$ cat src/rtl/lsd_pkg.sv
// Shared constants and state encoding for the loop stream detector and its replay buffer.
package lsd_pkg;

  localparam int DEF_XLEN  = 32;
  localparam int DEF_DEPTH = 16;

  localparam logic [6:0] OPC_JAL    = 7'b1101111;
  localparam logic [6:0] OPC_BRANCH = 7'b1100011;

  typedef enum logic [2:0] {
    IDLE,
    DETECT,
    CAPTURE,
    CONFIRM,
    STREAM
  } state_e;

endpackage

$ cat src/rtl/loop_buffer_ram.sv
// Loop body storage: DEPTH x 32 register array, synchronous write, asynchronous read.
module loop_buffer_ram import lsd_pkg::*; #(
  parameter int DEPTH = DEF_DEPTH,
  parameter int PTR_W = $clog2(DEPTH)
) (
  input  logic             clk,
  input  logic             we,
  input  logic [PTR_W-1:0] waddr,
  input  logic [31:0]      wdata,
  input  logic [PTR_W-1:0] raddr,
  output logic [31:0]      rdata
);

  logic [31:0] mem [DEPTH];

  // NOTE: the array has no reset; every entry is written in CAPTURE before CONFIRM or STREAM can read it.
  always_ff @(posedge clk) begin
    if (we) mem[waddr] <= wdata;
  end

  assign rdata = mem[raddr];

endmodule

$ cat src/rtl/loop_stream_buffer.sv
// Loop stream detector: finds a backward branch, captures and confirms the loop body,
// then stalls fetch and replays the body from the buffer until EX reports a mispredict.
module loop_stream_buffer import lsd_pkg::*; #(
  parameter int XLEN     = DEF_XLEN,
  parameter int DEPTH    = DEF_DEPTH,
  parameter int MIN_ITER = 2,
  parameter int PTR_W    = $clog2(DEPTH)
) (
  input  logic            clk,
  input  logic            reset,
  input  logic            valid_in,
  input  logic            stall_in,
  input  logic [XLEN-1:0] curr_PC,
  input  logic [31:0]     instruction,
  input  logic [XLEN-1:0] immediate,
  input  logic            mispredict,
  input  logic [XLEN-1:0] redirect_pc,
  output logic            block_signal,
  output logic            reuse_signal,
  output logic [31:0]     instr_out,
  output logic [XLEN-1:0] pc_out,
  output logic            flush,
  output logic [XLEN-1:0] new_pc
);

  state_e            state_q, state_d;
  logic [XLEN-1:0]   start_pc_q, start_pc_d;
  logic [XLEN-1:0]   end_pc_q, end_pc_d;
  logic [PTR_W-1:0]  len_m1_q, len_m1_d;
  logic [PTR_W-1:0]  wr_ptr_q, wr_ptr_d;
  logic [PTR_W-1:0]  rd_ptr_q, rd_ptr_d;
  logic [3:0]        iter_q, iter_d;
  logic              flush_q, flush_d;
  logic [XLEN-1:0]   new_pc_q, new_pc_d;

  logic              accept, is_bwd, fits;
  logic [XLEN-1:0]   neg_imm, off, wr_pc, rd_pc;
  logic              ram_we;
  logic [PTR_W-1:0]  ram_waddr;
  logic [31:0]       ram_rdata;

  assign accept  = valid_in & ~stall_in;
  assign is_bwd  = ((instruction[6:0] == OPC_JAL) || (instruction[6:0] == OPC_BRANCH))
                   && immediate[XLEN-1];
  assign neg_imm = -immediate;
  assign off     = neg_imm >> 2;   // loop length minus one
  assign fits    = off < XLEN'(DEPTH);
  assign wr_pc   = start_pc_q + (XLEN'(wr_ptr_q) << 2);
  assign rd_pc   = start_pc_q + (XLEN'(rd_ptr_q) << 2);

  loop_buffer_ram #(.DEPTH(DEPTH), .PTR_W(PTR_W)) u_ram (
    .clk   (clk),
    .we    (ram_we),
    .waddr (ram_waddr),
    .wdata (instruction),
    .raddr (rd_ptr_q),
    .rdata (ram_rdata)
  );

  // NOTE: every signal driven here gets a default first so no path can infer a latch.
  always_comb begin
    state_d    = state_q;
    start_pc_d = start_pc_q;
    end_pc_d   = end_pc_q;
    len_m1_d   = len_m1_q;
    wr_ptr_d   = wr_ptr_q;
    rd_ptr_d   = rd_ptr_q;
    iter_d     = iter_q;
    flush_d    = 1'b0;
    new_pc_d   = '0;
    ram_we     = 1'b0;
    ram_waddr  = wr_ptr_q;

    if (mispredict) begin
      state_d  = IDLE;
      rd_ptr_d = '0;
      wr_ptr_d = '0;
      iter_d   = '0;
      if (state_q == STREAM) begin
        flush_d  = 1'b1;
        new_pc_d = redirect_pc;
      end
    end else begin
      case (state_q)
        IDLE: if (accept && is_bwd && fits) begin
          start_pc_d = curr_PC + immediate;
          end_pc_d   = curr_PC;
          len_m1_d   = off[PTR_W-1:0];
          state_d    = DETECT;
        end
        DETECT: if (accept) begin
          if (curr_PC == start_pc_q) begin
            ram_we    = 1'b1;
            ram_waddr = '0;
            wr_ptr_d  = PTR_W'(1);
            state_d   = CAPTURE;
          end else begin
            state_d = IDLE;
          end
        end
        CAPTURE: if (accept) begin
          if (curr_PC == wr_pc) begin
            ram_we   = 1'b1;
            wr_ptr_d = wr_ptr_q + PTR_W'(1);
            if (curr_PC == end_pc_q) begin
              iter_d   = 4'd1;
              rd_ptr_d = '0;
              state_d  = (MIN_ITER == 1) ? STREAM : CONFIRM;
            end
          end else begin
            state_d = IDLE;
          end
        end
        CONFIRM: if (accept) begin
          if ((curr_PC == rd_pc) && (instruction == ram_rdata)) begin
            if (rd_ptr_q == len_m1_q) begin
              rd_ptr_d = '0;
              iter_d   = iter_q + 4'd1;
              if (iter_q + 4'd1 == 4'(MIN_ITER)) state_d = STREAM;
            end else begin
              rd_ptr_d = rd_ptr_q + PTR_W'(1);
            end
          end else begin
            state_d = IDLE;
          end
        end
        STREAM: if (!stall_in) begin
          rd_ptr_d = (rd_ptr_q == len_m1_q) ? '0 : rd_ptr_q + PTR_W'(1);
        end
        default: state_d = IDLE;
      endcase
    end
  end

  always_ff @(posedge clk) begin
    if (reset) begin
      state_q    <= IDLE;
      start_pc_q <= '0;
      end_pc_q   <= '0;
      len_m1_q   <= '0;
      wr_ptr_q   <= '0;
      rd_ptr_q   <= '0;
      iter_q     <= '0;
      flush_q    <= 1'b0;
      new_pc_q   <= '0;
    end else begin
      state_q    <= state_d;
      start_pc_q <= start_pc_d;
      end_pc_q   <= end_pc_d;
      len_m1_q   <= len_m1_d;
      wr_ptr_q   <= wr_ptr_d;
      rd_ptr_q   <= rd_ptr_d;
      iter_q     <= iter_d;
      flush_q    <= flush_d;
      new_pc_q   <= new_pc_d;
    end
  end

  assign block_signal = (state_q == STREAM);
  assign reuse_signal = (state_q == STREAM);
  assign instr_out    = (state_q == STREAM) ? ram_rdata : '0;
  assign pc_out       = (state_q == STREAM) ? rd_pc : '0;
  assign flush        = flush_q;
  assign new_pc       = new_pc_q;

endmodule

$ cat config.mk
export PLATFORM = ihp-sg13g2
export DESIGN_NAME = loop_stream_buffer
export DESIGN_NICKNAME = d
export VERILOG_FILES = /design/src/rtl/lsd_pkg.sv /design/src/rtl/loop_buffer_ram.sv /design/src/rtl/loop_stream_buffer.sv
export SDC_FILE = /design/constraint.sdc
export NUM_CORES = 1
export LEC_CHECK = 0
export ABC_CLOCK_PERIOD_IN_PS = 5600
export CAP_MARGIN = 20
export CORE_MARGIN = 18
export CORE_UTILIZATION = 45
export CTS_CLUSTER_DIAMETER = 50
export DETAILED_ROUTE_END_ITERATION = 8
export DONT_BUFFER_PORTS = 1
export SYNTH_ARGS = -nofsm -noshare
export SYNTH_HDL_FRONTEND = slang
export SYNTH_SLANG_ARGS = --single-unit
$ cat constraint.sdc
create_clock -name clk -period 5.6 [get_ports clk]
set_clock_uncertainty 0.1 [all_clocks]
set_input_delay 0 -clock clk [delete_from_list [all_inputs] [get_ports clk]]
set_output_delay 0 -clock clk [all_outputs]
set_load 0.005 [all_outputs]
# --- After elaboration in Yosys (flattened, before gate mapping) ---
# Memory sizes are Yosys's and may differ from the RTL's. A register that Yosys moved wholly into a read port is not among the register bits.
# Index checks and enable logic that the tools add are counted.
classes:
  add_sub_neg: 7
  eq_ne: 26
  order_cmp: 1
  mux: 48
  bitwise: 4
  reduce_logical: 17
op_table:
  columns: ["operator", "count"]
  rows:
  - ["32-bit == test", 5]
  - ["4-bit two-way mux", 23]
  - ["32-bit by 6-bit adder with 32-bit output", 2]
  - ["32-bit two-way mux", 2]
  - ["32-bit adder", 1]
  - ["32-bit negation", 1]
  - ["30-bit by 5-bit < comparator with 1-bit output (second input constant)", 1]
  - ["3-bit two-way mux", 9]
  - ["2-bit != test (second input constant)", 10]
  - ["4-bit case mux with 2 select lines", 2]
  - ["3-bit case mux with 5 select lines", 1]
  - ["7-bit == test (second input constant)", 2]
  - ["7-bit AND reduction", 2]
  - ["4-bit by 1-bit adder with 4-bit output (second input constant)", 3]
  - ["4-bit case mux with 3 select lines", 1]
  - ["3-bit != test (second input constant)", 3]
  - ["1-bit two-way mux", 8]
  - ["8-bit AND reduction", 1]
  - ["3-bit by 2-bit == test with 1-bit output (second input constant)", 2]
  - ["5-bit AND reduction", 1]
  - ["4-bit by 2-bit == test with 1-bit output (second input constant)", 1]
  - ["4-bit == test", 1]
  - ["1-bit logical AND", 4]
  - ["2-bit nonzero test", 2]
  - ["other kinds (12)", 15]
totals:
  ramBits: 512
  memories: 1
  reg_bits: 116
  input_bits: 133
memory_table:
  columns: ["name", "words", "word_bits", "read_ports", "rd_clocked_by_memory_dff", "wr", "line_no", "source"]
  rows:
  - ["u_ram.mem", 16, 32, 1, 1, 1, "loop_buffer_ram.sv:14", "logic [31:0] mem [DEPTH];"]

# --- Logic depth before layout (Yosys ltp) ---
# Gate-level depths: netlist (run 1).
depth:
  depth_word: 8
  mapped_depth: 21
  depth_no_buf: 12

# --- Modules after synthesis ---
# A second synthesis (run 1) with hierarchy kept.
unflattened:
  cells_unflattened: 2889
  area_unflattened_um2: 62753.5
by_module_without_submodules:
  columns: ["mod", "seq_area_each_um2", "area_each_um2", "n_inst", "cells_each"]
  rows:
  - ["loop_buffer_ram", 25082.3, 43871.6, 1, 1457]
  - ["loop_stream_buffer", 5682.7, 18881.9, 1, 1432]

# --- Worst setup path before layout (run 1) ---
# OpenSTA, ideal clock, no wires.
synth_path:
  kind: "reg2reg"
  start: "register start_pc_q[19]"
  end: "memory u_ram.mem[12][1]"
  path_stages_with_launch: 20
  arrival_time_ns: 2.185
  required_ns: 5.378
  n_path_buf: 7
  setup_time_ns: 0.122
  path_slack_ns: 3.192
  path_cell_list: "dfrbpq_1 -> buf_4 -> nand3_1 -> buf_2 -> or4_1 -> o21ai_1 -> and4_1 -> mux2_1 -> o21ai_1 -> nor4_2 -> and4_1 -> buf_8 -> o21ai_1 -> buf_4 -> or3_1 -> buf_4 -> nor2_2 -> buf_8 -> buf_16 -> mux2_1"
synth_between:
  elab_chain_len: 8
  elab_cells_between_ends: 15
  classes_between: "add/sub (1); eq/ne (2); mux (12)"
synth_lines:
  columns: ["element", "line_no", "source"]
  rows:
  - ["start, declared", "loop_stream_buffer.sv:27", "logic [XLEN-1:0] start_pc_q, start_pc_d;"]
  - ["start signal, assigned", "loop_stream_buffer.sv:148", "start_pc_q <= start_pc_d;"]
  - ["32-bit by 6-bit adder with 32-bit output", "loop_stream_buffer.sv:48", "assign wr_pc = start_pc_q + (XLEN'(wr_ptr_q) << 2);"]
  - ["32-bit == test", "loop_stream_buffer.sv:102", "if (curr_PC == wr_pc) begin"]
  - ["1-bit two-way mux", "loop_stream_buffer.sv:102", null]
  - ["1-bit two-way mux", "loop_stream_buffer.sv:101", "CAPTURE: if (accept) begin"]
  - ["1-bit case mux with 2 select lines", "loop_stream_buffer.sv:84", "case (state_q)"]
  - ["1-bit two-way mux", "loop_stream_buffer.sv:74", "if (mispredict) begin"]
  - ["1-bit two-way mux", "loop_buffer_ram.sv:18", "if (we) mem[waddr] <= wdata;"]
  - ["1-bit two-way mux (not written as such)", "loop_buffer_ram.sv:18", null]
  - ["end, declared", "loop_buffer_ram.sv:14", null]
# Parallel ways exist; a longest one is shown, timed or not.

# --- Final worst setup path (run 1) ---
layout_path:
  start: "register start_pc_q[6]"
  end: "memory u_ram.mem[11][19]"
# Same word-level chain as after synthesis.

==> impl_table.tex, run 1 <==
\begin{tabular}{lr}
\hline
Metric & Value \\
\hline
\multicolumn{2}{l}{\textbf{Timing}} \\
Total negative setup slack & 0 ns \\
Worst slew margin relative to its limit & 0.576 \\
Maximum clock frequency & between 0.2 and 0.25 GHz \\
Endpoints failing hold & 0 \\
Final Max Tran Viols & 0 \\
Setup repair after global routing missed its margin & false \\
Actual transition at the worst max-transition pin & 1.06 ns \\
Pins over their fanout limit & 1 \\
Post-route minimum period & 4.10 ns \\
Setup-violating endpoint count in the final report & 0 \\
Post-route fraction of the period consumed by the critical path & 0.733 \\
\multicolumn{2}{l}{\textbf{Power}} \\
Net switching fraction of the power & 0.159 \\
Areal power density over the cells & roughly 160 nW/um\^{}2 \\
Switching power & $\sim$1.9 mW \\
P\_int & about 10 mW \\
Leakage component of the power & around 4600 nW \\
Power share of the combinational group & 0.032 \\
Worst IR Drop VDD & between 4 and 5 mV \\
Sequential fraction of design power & 0.514 \\
Total Power & 11.9 mW \\
Clock share of power & 0.454 \\
\multicolumn{2}{l}{\textbf{Logic synthesis}} \\
Complex-gate fraction of the synthesized area & 0.0415 \\
Number of synthesis warnings & 1 \\
Multiplexer share of the synthesized area & 0.242 \\
Top cells by area in the synthesized netlist & sg13g2\_dfrbpq\_1 (48\%), sg13g2\_mux2\_1 (16\%), sg13g2\_mux4\_1 (8.4\%) \\
Synthesized instance count & 2997 \\
Number of synthesized register bits & approximately 630 \\
Cell variety after synth & 40 \\
Average cell area after synthesis & 21.4 um\^{}2 \\
Cell type with the largest total area after synthesis & sg13g2\_dfrbpq\_1 \\
Fraction of the yosys area taken by sequential cells & 0.483 \\
Area share of the largest cell type after synthesis & 0.483 \\
XOR/XNOR share of the synthesized area & 0.0489 \\
Post-synthesis instance area & between 60000 and 70000 um\^{}2 \\
Synthesized-area fraction occupied by and/or/nand/nor cells & 0.106 \\
Dominant combinational cell family by area after synthesis & multiplexers \\
\multicolumn{2}{l}{\textbf{GRT}} \\
Vias in the first global route & 25200 \\
Global-route wire length before repair & between 200000 and 250000 um \\
Congestion Overflow GR & 0 \\
Number of antenna violations at the first check in global routing & 4 \\
All-layer global routing usage & 0.107 \\
Largest net degree at the start of global routing & 69 \\
\multicolumn{2}{l}{\textbf{Die}} \\
Full die area & about 170000 um\^{}2 \\
Number of primary I/O pins & around 230 \\
Std-Cell Core Area & around 140000 um\^{}2 \\
\# Taps & 0 \\
Standard-cell row count & 99 \\
Width of the chip & 414 um \\
Starting density of the core & 0.454 \\
Die height & 414 um \\
\multicolumn{2}{l}{\textbf{Routing}} \\
Total via count after detailed routing & approximately 24000 \\
Number of DRC violations after detailed-routing iteration 0 & $\sim$1400 \\
Via-per-instance ratio & 6.25 \\
Antenna-violating nets left & 0 \\
Detail-routed net length per standard cell & 37.3 um \\
WL final & between 100000 and 150000 um \\
Remaining routing DRC violations & 0 \\
Number of detailed-routing iterations run before antenna repair & 5 \\
\multicolumn{2}{l}{\textbf{Critical path}} \\
Setup slack on the worst flop-to-flop path & around 1.5 ns \\
Logic depth of the worst register-to-register path & 14 \\
Critical Path Source Type & flip-flop \\
Category of the most critical setup path & flip-flop to flip-flop \\
Worst reg2reg startpoint & start\_pc\_q[6]\$\_SDFFE\_PP0P\_ \\
Destination of the worst register-to-register timing path & u\_ram.mem[11][19]\$\_DFFE\_PP\_ \\
Arr. time, crit path & about 4.2 ns \\
Maximum net fanout on the critical path & 8 \\
CP Capture Type & flip-flop \\
Required @ worst endpoint & about 5.7 ns \\
\multicolumn{2}{l}{\textbf{Final layout}} \\
Post-route insts no fill & between 3000 and 4000 \\
Final Net Count & about 4000 \\
Synthesis-to-finish area growth & 18.4\% \\
Design area & approximately 76000 um\^{}2 \\
Fill cell total of the finished layout & around 7300 \\
N\_diodes & 0 \\
Share of layout cells above drive strength 1 & 0.0554 \\
Most used cells in the layout excluding fill and tap cells & sg13g2\_dfrbpq\_1 (632), sg13g2\_tiehi (632), sg13g2\_mux2\_1 (561), sg13g2\_buf\_1 (262), sg13g2\_nand2\_1 (202) \\
\multicolumn{2}{l}{\textbf{Outcome}} \\
Violations in the final reports & max-fanout violations \\
Run status & complete, but fails checks \\
\multicolumn{2}{l}{\textbf{Hold path}} \\
Worst hold start & instruction[9] \\
Worst hold path class & input pin to flip-flop \\
Hold endpoint & u\_ram.mem[14][9]\$\_DFFE\_PP\_ \\
Number of cells on the worst hold path & 2 \\
\multicolumn{2}{l}{\textbf{Clocking}} \\
Num Clock Sinks & between 600 and 700 \\
Clock Path Buffers & 3 \\
Clock Pin Slew Worst Setup and Hold Paths & approximately 0.020 ns \\
Number of H-tree levels & 4 \\
Post-CTS resize count & 0 \\
Clk Latency, worst-skew pair & between 0.3 and 0.4 ns \\
TritonCTS clock tree & done \\
Clock root cell & sg13g2\_buf\_16 \\
Number of buffers added to fix hold violations after cts & about 200 \\
Number of buffers created by CTS & about 120 \\
Post-CTS setup buffers & 0 \\
\multicolumn{2}{l}{\textbf{Placed design}} \\
DPL Wire Length & 100000 um \\
Post-detailed-placement cell area & 65300 um\^{}2 \\
Placed cells & about 3400 \\
IO Port Bufs & 0 \\
Weighted congestion reported at the end of routability-driven placement & roughly 0.49 \\
\multicolumn{2}{l}{\textbf{Run}} \\
Number of max-capacitance violations reported & 0 \\
\hline
\end{tabular}
-- per-layer routing --
| layer | routed length (um) | vias up | track usage |
|---|---|---|---|
| Metal3 | 69200 | 593 | 0.183 |
| Metal5 | 136 | - | 0 |
| Metal4 | 5340 | 21 | 0.00461 |
| Metal2 | 71400 | 11600 | 0.246 |
| Metal1 | - | 12200 | - |
-- layout make-up --
| class | instances | area, um^2 | share of cell area |
|---|---|---|---|
| Inverter | 48 | 261 | 0.00344 |
| Tie cell | 632 | 4590 | 0.0604 |
| Timing Repair Buffer | 469 | 5210 | 0.0686 |
| Clock buffer | 151 | 6500 | 0.0855 |
| Clock inverter | 48 | 336 | 0.00442 |
| Multi-Input combinational cell | 1939 | 28100 | 0.370 |
| Sequential cell | 632 | 31000 | 0.407 |
-- critical path: stages, from the launching register on --
cell	delay, ns
sg13g2_dfrbpq_1	0.19
sg13g2_buf_1	0.18
sg13g2_nand3_1	0.32
sg13g2_nor3_2	0.38
sg13g2_nand2_2	0.13
sg13g2_a21oi_2	0.08
sg13g2_buf_1	0.19
sg13g2_a21o_1	0.16
sg13g2_a22oi_1	0.08
sg13g2_a21oi_1	0.13
sg13g2_and4_1	0.29
sg13g2_o21ai_1	0.23
sg13g2_nor3_1	0.87
sg13g2_buf_1	0.44
sg13g2_mux2_1	0.23
-- power groups by stage --
stage | Sequential, mW | Clock (mW) | Combinational (mW)
after floorplan | 6.17 | 0 | 0.239
after global placement | 6.17 | 0 | 0.210
after detailed placement | 6.17 | 0 | 0.209
after CTS | 6.12 | 5.40 | 0.355
after global routing | 6.11 | 5.59 | 0.419
final | 6.12 | 5.40 | 0.386
-- flip-flops by register name, summed over array words and instances, names as in the netlist, named ones only --
signal,count
u_ram.mem,512
state_q,3
rd_ptr_q,4
flush,1
new_pc,32
wr_ptr_q,4
len_m1_q,4
start_pc_q,32
iter_q,4
end_pc_q,32
-- cells by family after synthesis --
| group | count (synthesis) |
|---|---|
| mux | 702 |
| compound gates | 265 |
| buf+inv | 425 |
| simple gates | 756 |
| xor+xnor | 216 |
| other cells | 1 |
| flops | 632 |
-- through the flow --
stage	hold WS, ns	worst slack (ns)	util
after floorplan	-0.0135	3.19	-
after global placement	-0.0126	1.64	0.463
after detailed placement	-0.0123	1.58	0.463
after CTS	0.00358	1.54	0.534
after global routing	0.00477	1.19	0.538
final	0.0707	1.50	0.538
-- cells in the mapped netlist --
| cell type | count |
|---|---|
| sg13g2_dfrbpq_1 | 632 |
| sg13g2_mux2_1 | 561 |
| sg13g2_nand2_1 | 202 |
| sg13g2_buf_1 | 201 |
| sg13g2_mux4_1 | 141 |
| sg13g2_xnor2_1 | 130 |
| sg13g2_nor2_1 | 125 |
| sg13g2_a21oi_1 | 124 |
| sg13g2_and2_1 | 101 |
| sg13g2_xor2_1 | 86 |
| sg13g2_o21ai_1 | 71 |
| sg13g2_buf_2 | 61 |
| sg13g2_nand4_1 | 56 |
| sg13g2_buf_8 | 52 |
| sg13g2_nand3_1 | 52 |
| sg13g2_inv_1 | 48 |
| sg13g2_buf_4 | 42 |
| sg13g2_nor4_1 | 35 |
| sg13g2_nor3_1 | 32 |
| sg13g2_nand2b_1 | 28 |
| sg13g2_a21o_1 | 26 |
| sg13g2_nor2b_1 | 25 |
| sg13g2_a22oi_1 | 21 |
| sg13g2_buf_16 | 21 |
| sg13g2_or2_1 | 21 |
| sg13g2_a221oi_1 | 19 |
| sg13g2_nand3b_1 | 18 |
| sg13g2_and4_1 | 17 |
| sg13g2_nor2_2 | 10 |
| sg13g2_and3_1 | 6 |
| sg13g2_nor3_2 | 6 |
| sg13g2_or4_1 | 6 |
| sg13g2_or3_1 | 5 |
| sg13g2_a21oi_2 | 4 |
| sg13g2_nand2_2 | 4 |
| sg13g2_nor4_2 | 3 |
| sg13g2_nand2b_2 | 2 |
| sg13g2_and2_2 | 1 |
| sg13g2_nor2b_2 | 1 |
| sg13g2_tiehi | 1 |
-- how the worst max path moves through the flow --
| stage | start | endpoint | slack, ns | cells past startpoint |
|---|---|---|---|---|
| floorplan | start_pc_q[19]$_SDFFE_PP0P_ | u_ram.mem[12][1]$_DFFE_PP_ | 3.19 | 19 |
| global placement | flip-flop | flip-flop | 1.64 | 13 |
| detailed placement | flip-flop | rd_ptr_q[0]$_SDFFE_PP0P_ | 1.58 | 13 |
| CTS | start_pc_q[6]$_SDFFE_PP0P_ | u_ram.mem[11][21]$_DFFE_PP_ | 1.54 | 14 |
| global route | start_pc_q[6]$_SDFFE_PP0P_ | u_ram.mem[7][31]$_DFFE_PP_ | 1.19 | 14 |
| finish | start_pc_q[6]$_SDFFE_PP0P_ | u_ram.mem[11][19]$_DFFE_PP_ | 1.50 | 14 |
Power figures use the tool's default switching activity.
==> run 2, diff against run 1 <==
- ABC_CLOCK_PERIOD_IN_PS: 5600 -> 3800
- clock period: 5.6 -> 3.8 ns (I/O delays scaled with it)
==> impl_table.tex, run 2 (same netlist as run 1, synthesis figures left out) <==
\begin{tabular}{lr}
\hline
Metric & Value \\
\hline
\multicolumn{2}{l}{\textbf{Critical path}} \\
CP top delay family & buffers and inverters \\
Most repeated library cell on the critical path & sg13g2\_dlygate4sd3\_1 \\
List of cells traversed by the critical path & dlygate4sd3\_1, a22oi\_1, or2\_1, a221oi\_1, buf\_1, nand2\_1, and2\_1, o21ai\_1, a21o\_1, a221oi\_1, o21ai\_1, a21o\_1, dlygate4sd3\_1, nand3\_1, dlygate4sd3\_1, a21oi\_1, dlygate4sd3\_1 \\
Source of the critical timing path & curr\_PC[0] \\
Number of buffers and inverters on the critical path & 5 (+2) \\
Arr. time, crit path & 3.80 ns (-0.43 ns) \\
Master of the slowest instance on the critical path & sg13g2\_dlygate4sd3\_1 \\
Worst reg2reg startpoint & start\_pc\_q[2]\$\_SDFFE\_PP0P\_ \\
Maximum net fanout on the critical path & 5 (-3) \\
Levels on crit path & 17 (+3) \\
Logic depth of the worst register-to-register path & 12 (-2) \\
Destination of the worst register-to-register timing path & u\_ram.mem[6][22]\$\_DFFE\_PP\_ \\
Delay of the slowest cell on the worst path & 0.49 ns (-0.38 ns) \\
Destination of the critical timing path & start\_pc\_q[17]\$\_SDFFE\_PP0P\_ \\
Required @ worst endpoint & 3.94 ns (-1.79 ns) \\
Category of the most critical setup path & input pin to flip-flop \\
CP Capture Type & flip-flop \\
Critical Path Source Type & input pin \\
Setup slack on the worst flop-to-flop path & 0.25 ns (-1.25 ns) \\
\multicolumn{2}{l}{\textbf{Placed design}} \\
Weighted congestion reported at the end of routability-driven placement & 0.487 (-0.69\%) \\
IO Port Bufs & 0 (unchanged) \\
DPL Wire Length & 104000 um (+3.9\%) \\
\multicolumn{2}{l}{\textbf{Final layout}} \\
Synthesis-to-finish area growth & 19.9\% \\
Share of layout cells above drive strength 1 & 0.0680 (+0.0127) \\
Most used cells in the layout excluding fill and tap cells & sg13g2\_dfrbpq\_1 (632), sg13g2\_tiehi (632), sg13g2\_mux2\_1 (561), sg13g2\_buf\_1 (246), sg13g2\_dlygate4sd3\_1 (212) \\
Largest register by flop count & u\_ram.mem \\
Flip-flop count of the largest register, all copies and words added & 512 (unchanged) \\
Final Net Count & 4027 (+1.3\%) \\
\multicolumn{2}{l}{\textbf{GRT}} \\
Vias in the first global route & 25200 (unchanged) \\
Global-route wire length before repair & 212000 um (+2.1\%) \\
All-layer global routing usage & 0.110 (+0.00300) \\
Largest net degree at the start of global routing & 68 (-1.4\%) \\
Number of antenna violations at the first check in global routing & 5 (+1) \\
Congestion Overflow GR & 0 (unchanged) \\
\multicolumn{2}{l}{\textbf{Routing}} \\
Via-per-instance ratio & 6.27 (+0.26\%) \\
Remaining routing DRC violations & 0 (unchanged) \\
Antenna-violating nets left & 0 (unchanged) \\
Number of DRC violations after detailed-routing iteration 0 & 1503 (+7.4\%) \\
Number of detailed-routing iterations run before antenna repair & 5 (unchanged) \\
Detail-routed net length per standard cell & 37.9 um (+1.6\%) \\
WL final & 151000 um (+3.2\%) \\
Total via count after detailed routing & 24900 (+1.8\%) \\
\multicolumn{2}{l}{\textbf{Clocking}} \\
Clock root cell & sg13g2\_buf\_16 \\
Num Clock Sinks & 632 (unchanged) \\
TritonCTS clock tree & done \\
Clock Pin Slew Worst Setup and Hold Paths & 0.02 ns (about the same) \\
Clock Path Buffers & 3 (unchanged) \\
Number of H-tree levels & 4 (unchanged) \\
Number of buffers created by CTS & 117 (-4.1\%) \\
Clk Latency, worst-skew pair & 0.36 ns (about the same) \\
\multicolumn{2}{l}{\textbf{Timing}} \\
Smallest hold slack & 0.0735 ns (+0.00279 ns) \\
Final Max Tran Viols & 0 (unchanged) \\
Setup-violating endpoint count in the final report & 0 (unchanged) \\
Maximum clock frequency & between 0.2 and 0.3 GHz \\
Endpoints failing hold & 0 (unchanged) \\
Pins over their fanout limit & 1 (unchanged) \\
Post-route minimum period & 3.66 ns \\
Setup repair after global routing missed its margin & false \\
Total negative setup slack & 0 ns (unchanged) \\
Worst slew margin relative to its limit & 0.769 (+0.193) \\
Post-route fraction of the period consumed by the critical path & 0.963 \\
Actual transition at the worst max-transition pin & 0.579 ns (-0.484 ns) \\
\multicolumn{2}{l}{\textbf{Die}} \\
Starting density of the core & 0.454 (unchanged) \\
Number of primary I/O pins & 232 (unchanged) \\
Die height & 414 um (unchanged) \\
\# Taps & 0 (unchanged) \\
Std-Cell Core Area & 141000 um\^{}2 (unchanged) \\
Standard-cell row count & 99 (unchanged) \\
Full die area & 171000 um\^{}2 (unchanged) \\
Width of the chip & 414 um (unchanged) \\
\multicolumn{2}{l}{\textbf{Hold path}} \\
Worst hold path class & input pin to flip-flop \\
Worst hold start & immediate[7] \\
\multicolumn{2}{l}{\textbf{Power}} \\
Worst IR Drop VDD & 4.67 mV (-1.7\%) \\
Areal power density over the cells & 229 nW/um\^{}2 (+46\%) \\
Leakage component of the power & 4560 nW (-0.78\%) \\
\multicolumn{2}{l}{\textbf{Outcome}} \\
Run status & complete, but fails checks \\
Violations in the final reports & max-fanout violations \\
\multicolumn{2}{l}{\textbf{Run}} \\
Number of max-capacitance violations reported & 0 (unchanged) \\
\hline
\end{tabular}
## run 2: area by class of cell
class / count / area, um^2
Multi-Input combinational cell: 1939 / 28100
Tie cell: 632 / 4590
Antenna cell: 11 / 59.9
Fill cell: 7240 / 64300
Clock buffer: 154 / 6620
Clock inverter: 40 / 270
Sequential cell: 632 / 31000
Timing Repair Buffer: 524 / 6030
Inverter: 48 / 261
## run 2: power by group
group | internal [mW] | switching [mW]
logic | 0.243 | 0.341
registers | 9.01 | 0.00000000296
clock network | 5.59 | 2.42
total | 14.8 | 2.76
## run 2: repair_timing
| item | CTS | global route |
|---|---|---|
| hold buffers | 212 | 0 |
| hold endpoints to repair | 632 | 0 |
| setup endpoints to repair | 0 | 14 |
| setup buffers | 0 | 7 |
| gates resized for setup | 0 | 0 |
## run 2: worst min-delay path: cells and delay by family
family	cells	cell delay, ns
AND/OR/NAND/NOR	1	0.06
XOR/XNOR	1	0.10
AO/OA/AOI/OAI	3	0.33
## run 2: metrics by stage
stage	setup WS (ns)	total power, mW	instances	utilization	cell area, um^2
final	0.142	17.6	3980	0.545	76900
after global routing	0.0177	17.9	3976	0.545	76900
after CTS	0.0864	17.6	3880	0.540	76200
after detailed placement	0.0712	9.40	3474	0.466	65800
after global placement	0.172	9.40	3474	0.466	65800
after floorplan	1.39	9.44	3628	-	68700
## run 2: routing by layer
layer | wire length [um] | track usage
Metal2 | 74900 | 0.259
Metal3 | 70900 | 0.185
Metal4 | 4890 | 0.00210
Metal5 | 115 | 0.000119
## run 2: worst min-delay path by stage
stage | endpoint | depth (start not counted)
6_report | start_pc_q[10]$_SDFFE_PP0P_ | 5
5_1_grt | u_ram.mem[15][18]$_DFFE_PP_ | 2
4_1_cts | start_pc_q[30]$_SDFFE_PP0P_ | 8
3_5_place_dp | new_pc[31]$_SDFF_PP0_ | 1
3_3_place_gp | new_pc[8]$_SDFF_PP0_ | 1
2_1_floorplan | new_pc[0]$_SDFF_PP0_ | 1
==> run 3, diff against run 2 <==
- CORE_ASPECT_RATIO: default -> 0.6
- CTS_BUF_LIST: default -> sg13g2_buf_8
==> impl_table.tex, run 3 (same netlist as run 1, synthesis figures left out) <==
\begin{tabular}{lr}
\hline
Metric & Value \\
\hline
\multicolumn{2}{l}{\textbf{Outcome}} \\
Run status & complete, but fails checks \\
Violations in the final reports & max-fanout violations \\
\multicolumn{2}{l}{\textbf{Hold path}} \\
Worst hold start & curr\_PC[5] \\
Number of cells on the worst hold path & 3 (-2) \\
Hold endpoint & end\_pc\_q[5]\$\_SDFFE\_PP0P\_ \\
Worst hold path class & input pin to flip-flop \\
\multicolumn{2}{l}{\textbf{GRT}} \\
Congestion Overflow GR & 0 (unchanged) \\
All-layer global routing usage & 0.110 (+0.000699) \\
Largest net degree at the start of global routing & 69 (+1.5\%) \\
Number of antenna violations at the first check in global routing & 1 (-4) \\
Global-route wire length before repair & 213000 um (+0.87\%) \\
Vias in the first global route & 25900 (+2.4\%) \\
\multicolumn{2}{l}{\textbf{Die}} \\
\# Taps & 0 (unchanged) \\
Standard-cell row count & 77 (-22\%) \\
Std-Cell Core Area & 142000 um\^{}2 (+0.44\%) \\
Starting density of the core & 0.452 (-0.00198) \\
Full die area & 172000 um\^{}2 (+0.52\%) \\
Width of the chip & 523 um (+27\%) \\
Number of primary I/O pins & 232 (unchanged) \\
Die height & 328 um (-21\%) \\
\multicolumn{2}{l}{\textbf{Power}} \\
Sequential fraction of design power & 0.653 (+0.141) \\
Areal power density over the cells & 187 nW/um\^{}2 (-18\%) \\
Leakage component of the power & 4710 nW (+3.2\%) \\
Power share of the combinational group & 0.044 (+0.011) \\
Switching power & 2.22 mW (-20\%) \\
Clock share of power & 0.303 (-0.152) \\
Worst IR Drop VDD & 2.87 mV (-38\%) \\
Total Power & 13.8 mW (-22\%) \\
P\_int & 11.6 mW (-22\%) \\
Net switching fraction of the power & 0.161 (+0.00439) \\
\multicolumn{2}{l}{\textbf{Timing}} \\
Setup-violating endpoint count in the final report & 0 (unchanged) \\
Endpoints failing hold & 0 (unchanged) \\
Post-route minimum period & 3.61 ns (-0.0511 ns) \\
Pins over their fanout limit & 1 (unchanged) \\
Actual transition at the worst max-transition pin & 0.715 ns (+0.137 ns) \\
Worst slew margin relative to its limit & 0.715 (-0.0545) \\
Maximum clock frequency & 0.277 GHz (+1.4\%) \\
Total negative setup slack & 0 ns (unchanged) \\
Post-route fraction of the period consumed by the critical path & 0.949 (-0.0134) \\
Setup repair after global routing missed its margin & false \\
Final Max Tran Viols & 0 (unchanged) \\
\multicolumn{2}{l}{\textbf{Critical path}} \\
CP Capture Type & flip-flop \\
List of cells traversed by the critical path & nand3\_1, nor3\_2, buf\_1, inv\_1, a21oi\_2, and4\_1, nor4\_1, a22oi\_1, and4\_1, o21ai\_1, or3\_1, nor2\_2, buf\_1, mux2\_1 \\
Source of the critical timing path & start\_pc\_q[7]\$\_SDFFE\_PP0P\_ \\
Critical Path Source Type & flip-flop \\
Master of the slowest instance on the critical path & sg13g2\_nand3\_1 \\
Maximum net fanout on the critical path & 8 (+3) \\
Required @ worst endpoint & 3.96 ns (+0.02 ns) \\
Worst reg2reg startpoint & start\_pc\_q[7]\$\_SDFFE\_PP0P\_ \\
Logic depth of the worst register-to-register path & 14 (+2) \\
Arr. time, crit path & 3.76 ns (-0.04 ns) \\
Setup slack on the worst flop-to-flop path & 0.19 ns (-0.06 ns) \\
Destination of the worst register-to-register timing path & u\_ram.mem[8][29]\$\_DFFE\_PP\_ \\
Delay of the slowest cell on the worst path & 0.35 ns (-0.14 ns) \\
Category of the most critical setup path & flip-flop to flip-flop \\
\multicolumn{2}{l}{\textbf{Clocking}} \\
Number of buffers created by CTS & 105 (-10\%) \\
Number of H-tree levels & 4 (unchanged) \\
Clock root cell & sg13g2\_buf\_8 \\
Clock Pin Slew Worst Setup and Hold Paths & 0.04 ns (+0.02 ns) \\
Num Clock Sinks & 632 (unchanged) \\
Clk Latency, worst-skew pair & 0.39 ns (+0.03 ns) \\
TritonCTS clock tree & done \\
Clock Path Buffers & 3 (unchanged) \\
\multicolumn{2}{l}{\textbf{Placed design}} \\
DPL Wire Length & 109000 um (+4.7\%) \\
Placed cells & 3485 (+0.32\%) \\
Weighted congestion reported at the end of routability-driven placement & 0.501 (+2.8\%) \\
IO Port Bufs & 0 (unchanged) \\
\multicolumn{2}{l}{\textbf{Final layout}} \\
Final Net Count & 4053 (+0.65\%) \\
Utilization after layout & 0.518 (-0.0264) \\
Synthesis-to-finish area growth & 14.6\% \\
Flip-flop count of the largest register, all copies and words added & 512 (unchanged) \\
Post-route insts no fill & 3958 (-0.55\%) \\
Largest register by flop count & u\_ram.mem \\
Most used cells in the layout excluding fill and tap cells & sg13g2\_dfrbpq\_1 (632), sg13g2\_tiehi (632), sg13g2\_mux2\_1 (561), sg13g2\_buf\_1 (247), sg13g2\_dlygate4sd3\_1 (230) \\
Fill cell total of the finished layout & 7544 (+4.2\%) \\
Share of layout cells above drive strength 1 & 0.0632 (-0.00486) \\
N\_diodes & 0 (-11) \\
\multicolumn{2}{l}{\textbf{Routing}} \\
Via-per-instance ratio & 6.17 (-1.6\%) \\
WL final & 153000 um (+1.4\%) \\
Total via count after detailed routing & 24400 (-2.1\%) \\
Remaining routing DRC violations & 0 (unchanged) \\
Detail-routed net length per standard cell & 38.6 um (+1.9\%) \\
Number of DRC violations after detailed-routing iteration 0 & 1122 (-25\%) \\
Antenna-violating nets left & 0 (unchanged) \\
Number of detailed-routing iterations run before antenna repair & 5 (unchanged) \\
\multicolumn{2}{l}{\textbf{Run}} \\
Number of max-capacitance violations reported & 0 (unchanged) \\
\hline
\end{tabular}
==> run 3: changes by cell type in the layout (fill, tap and decap cells not counted), moves of 2 or more <==
cell,before,now
sg13g2_buf_16,137,1
sg13g2_dlygate4sd3_1,212,230
sg13g2_inv_1,69,60
sg13g2_inv_8,0,2
sg13g2_buf_4,13,15
sg13g2_inv_4,5,3
sg13g2_antennanp,11,0
sg13g2_buf_2,45,58
sg13g2_inv_2,14,11
sg13g2_buf_8,25,128
==> run 3: worst max-delay path, delay by kind of cell, from the launching register on <==
kind                   cells  cell delay [ns]
and+or+nand+nor            7             1.62
buffers and inverters      3             0.66
AOI/OAI and AO/OA          3             0.59
DFF                        1             0.29
muxes                      1             0.22
==> run 3: final cells by class <==
class / count / area, um^2 / area share
Sequential cell: 632 / 31000 / 0.421
Timing Repair Buffer: 562 / 6600 / 0.0897
Tie cell: 632 / 4590 / 0.0624
Inverter: 48 / 261 / 0.00355
Clock buffer: 117 / 2760 / 0.0375
Clock inverter: 28 / 214 / 0.00291
Multi-Input combinational cell: 1939 / 28100 / 0.383
==> run 3: worst max path at each step <==
stage / slack (ns) / end
floorplan: 1.39 / u_ram.mem[12][6]$_DFFE_PP_
global placement: 0.06 / u_ram.mem[4][0]$_DFFE_PP_
detailed placement: 0.14 / u_ram.mem[4][12]$_DFFE_PP_
CTS: 0.13 / u_ram.mem[4][11]$_DFFE_PP_
global route: 0.003 / u_ram.mem[8][19]$_DFFE_PP_
finish: 0.19 / u_ram.mem[8][29]$_DFFE_PP_
==> run 3: through the flow <==
stage	hold WS, ns	setup slack, ns	cell area (um^2)
3_3_place_gp	-0.0128	0.0623	66000
2_1_floorplan	-0.0135	1.39	68700
4_1_cts	0.00199	0.131	72600
5_1_grt	0.000326	0.00295	73500
6_report	0.0536	0.193	73500
3_5_place_dp	-0.0123	0.139	66000
==> run 3: repair_timing <==
item                       4_1_cts  5_1_grt
setup buffers                    0       15
setup endpoints to repair        0      136
resized for setup                0        3
hold buffers                   220       10
hold endpoints to repair       632       10
==> run 3: layer usage <==
metal   wire length [um]  part of all wire  GRT usage
Metal5              1330            0.0087    0.00355
Metal4              2860             0.019   0.000605
Metal3             83300              0.55      0.222
Metal2             65300              0.43      0.213
==> run 3: power by group through the flow <==
| stage | sequential, mW | combinational [mW] | clock [mW] |
|---|---|---|---|
| 5_1_grt | 8.98 | 0.653 | 4.43 |
| 2_1_floorplan | 9.09 | 0.352 | 0 |
| 3_3_place_gp | 9.09 | 0.317 | 0 |
| 3_5_place_dp | 9.09 | 0.318 | 0 |
| 4_1_cts | 8.99 | 0.548 | 4.17 |
| 6_report | 8.99 | 0.605 | 4.18 |
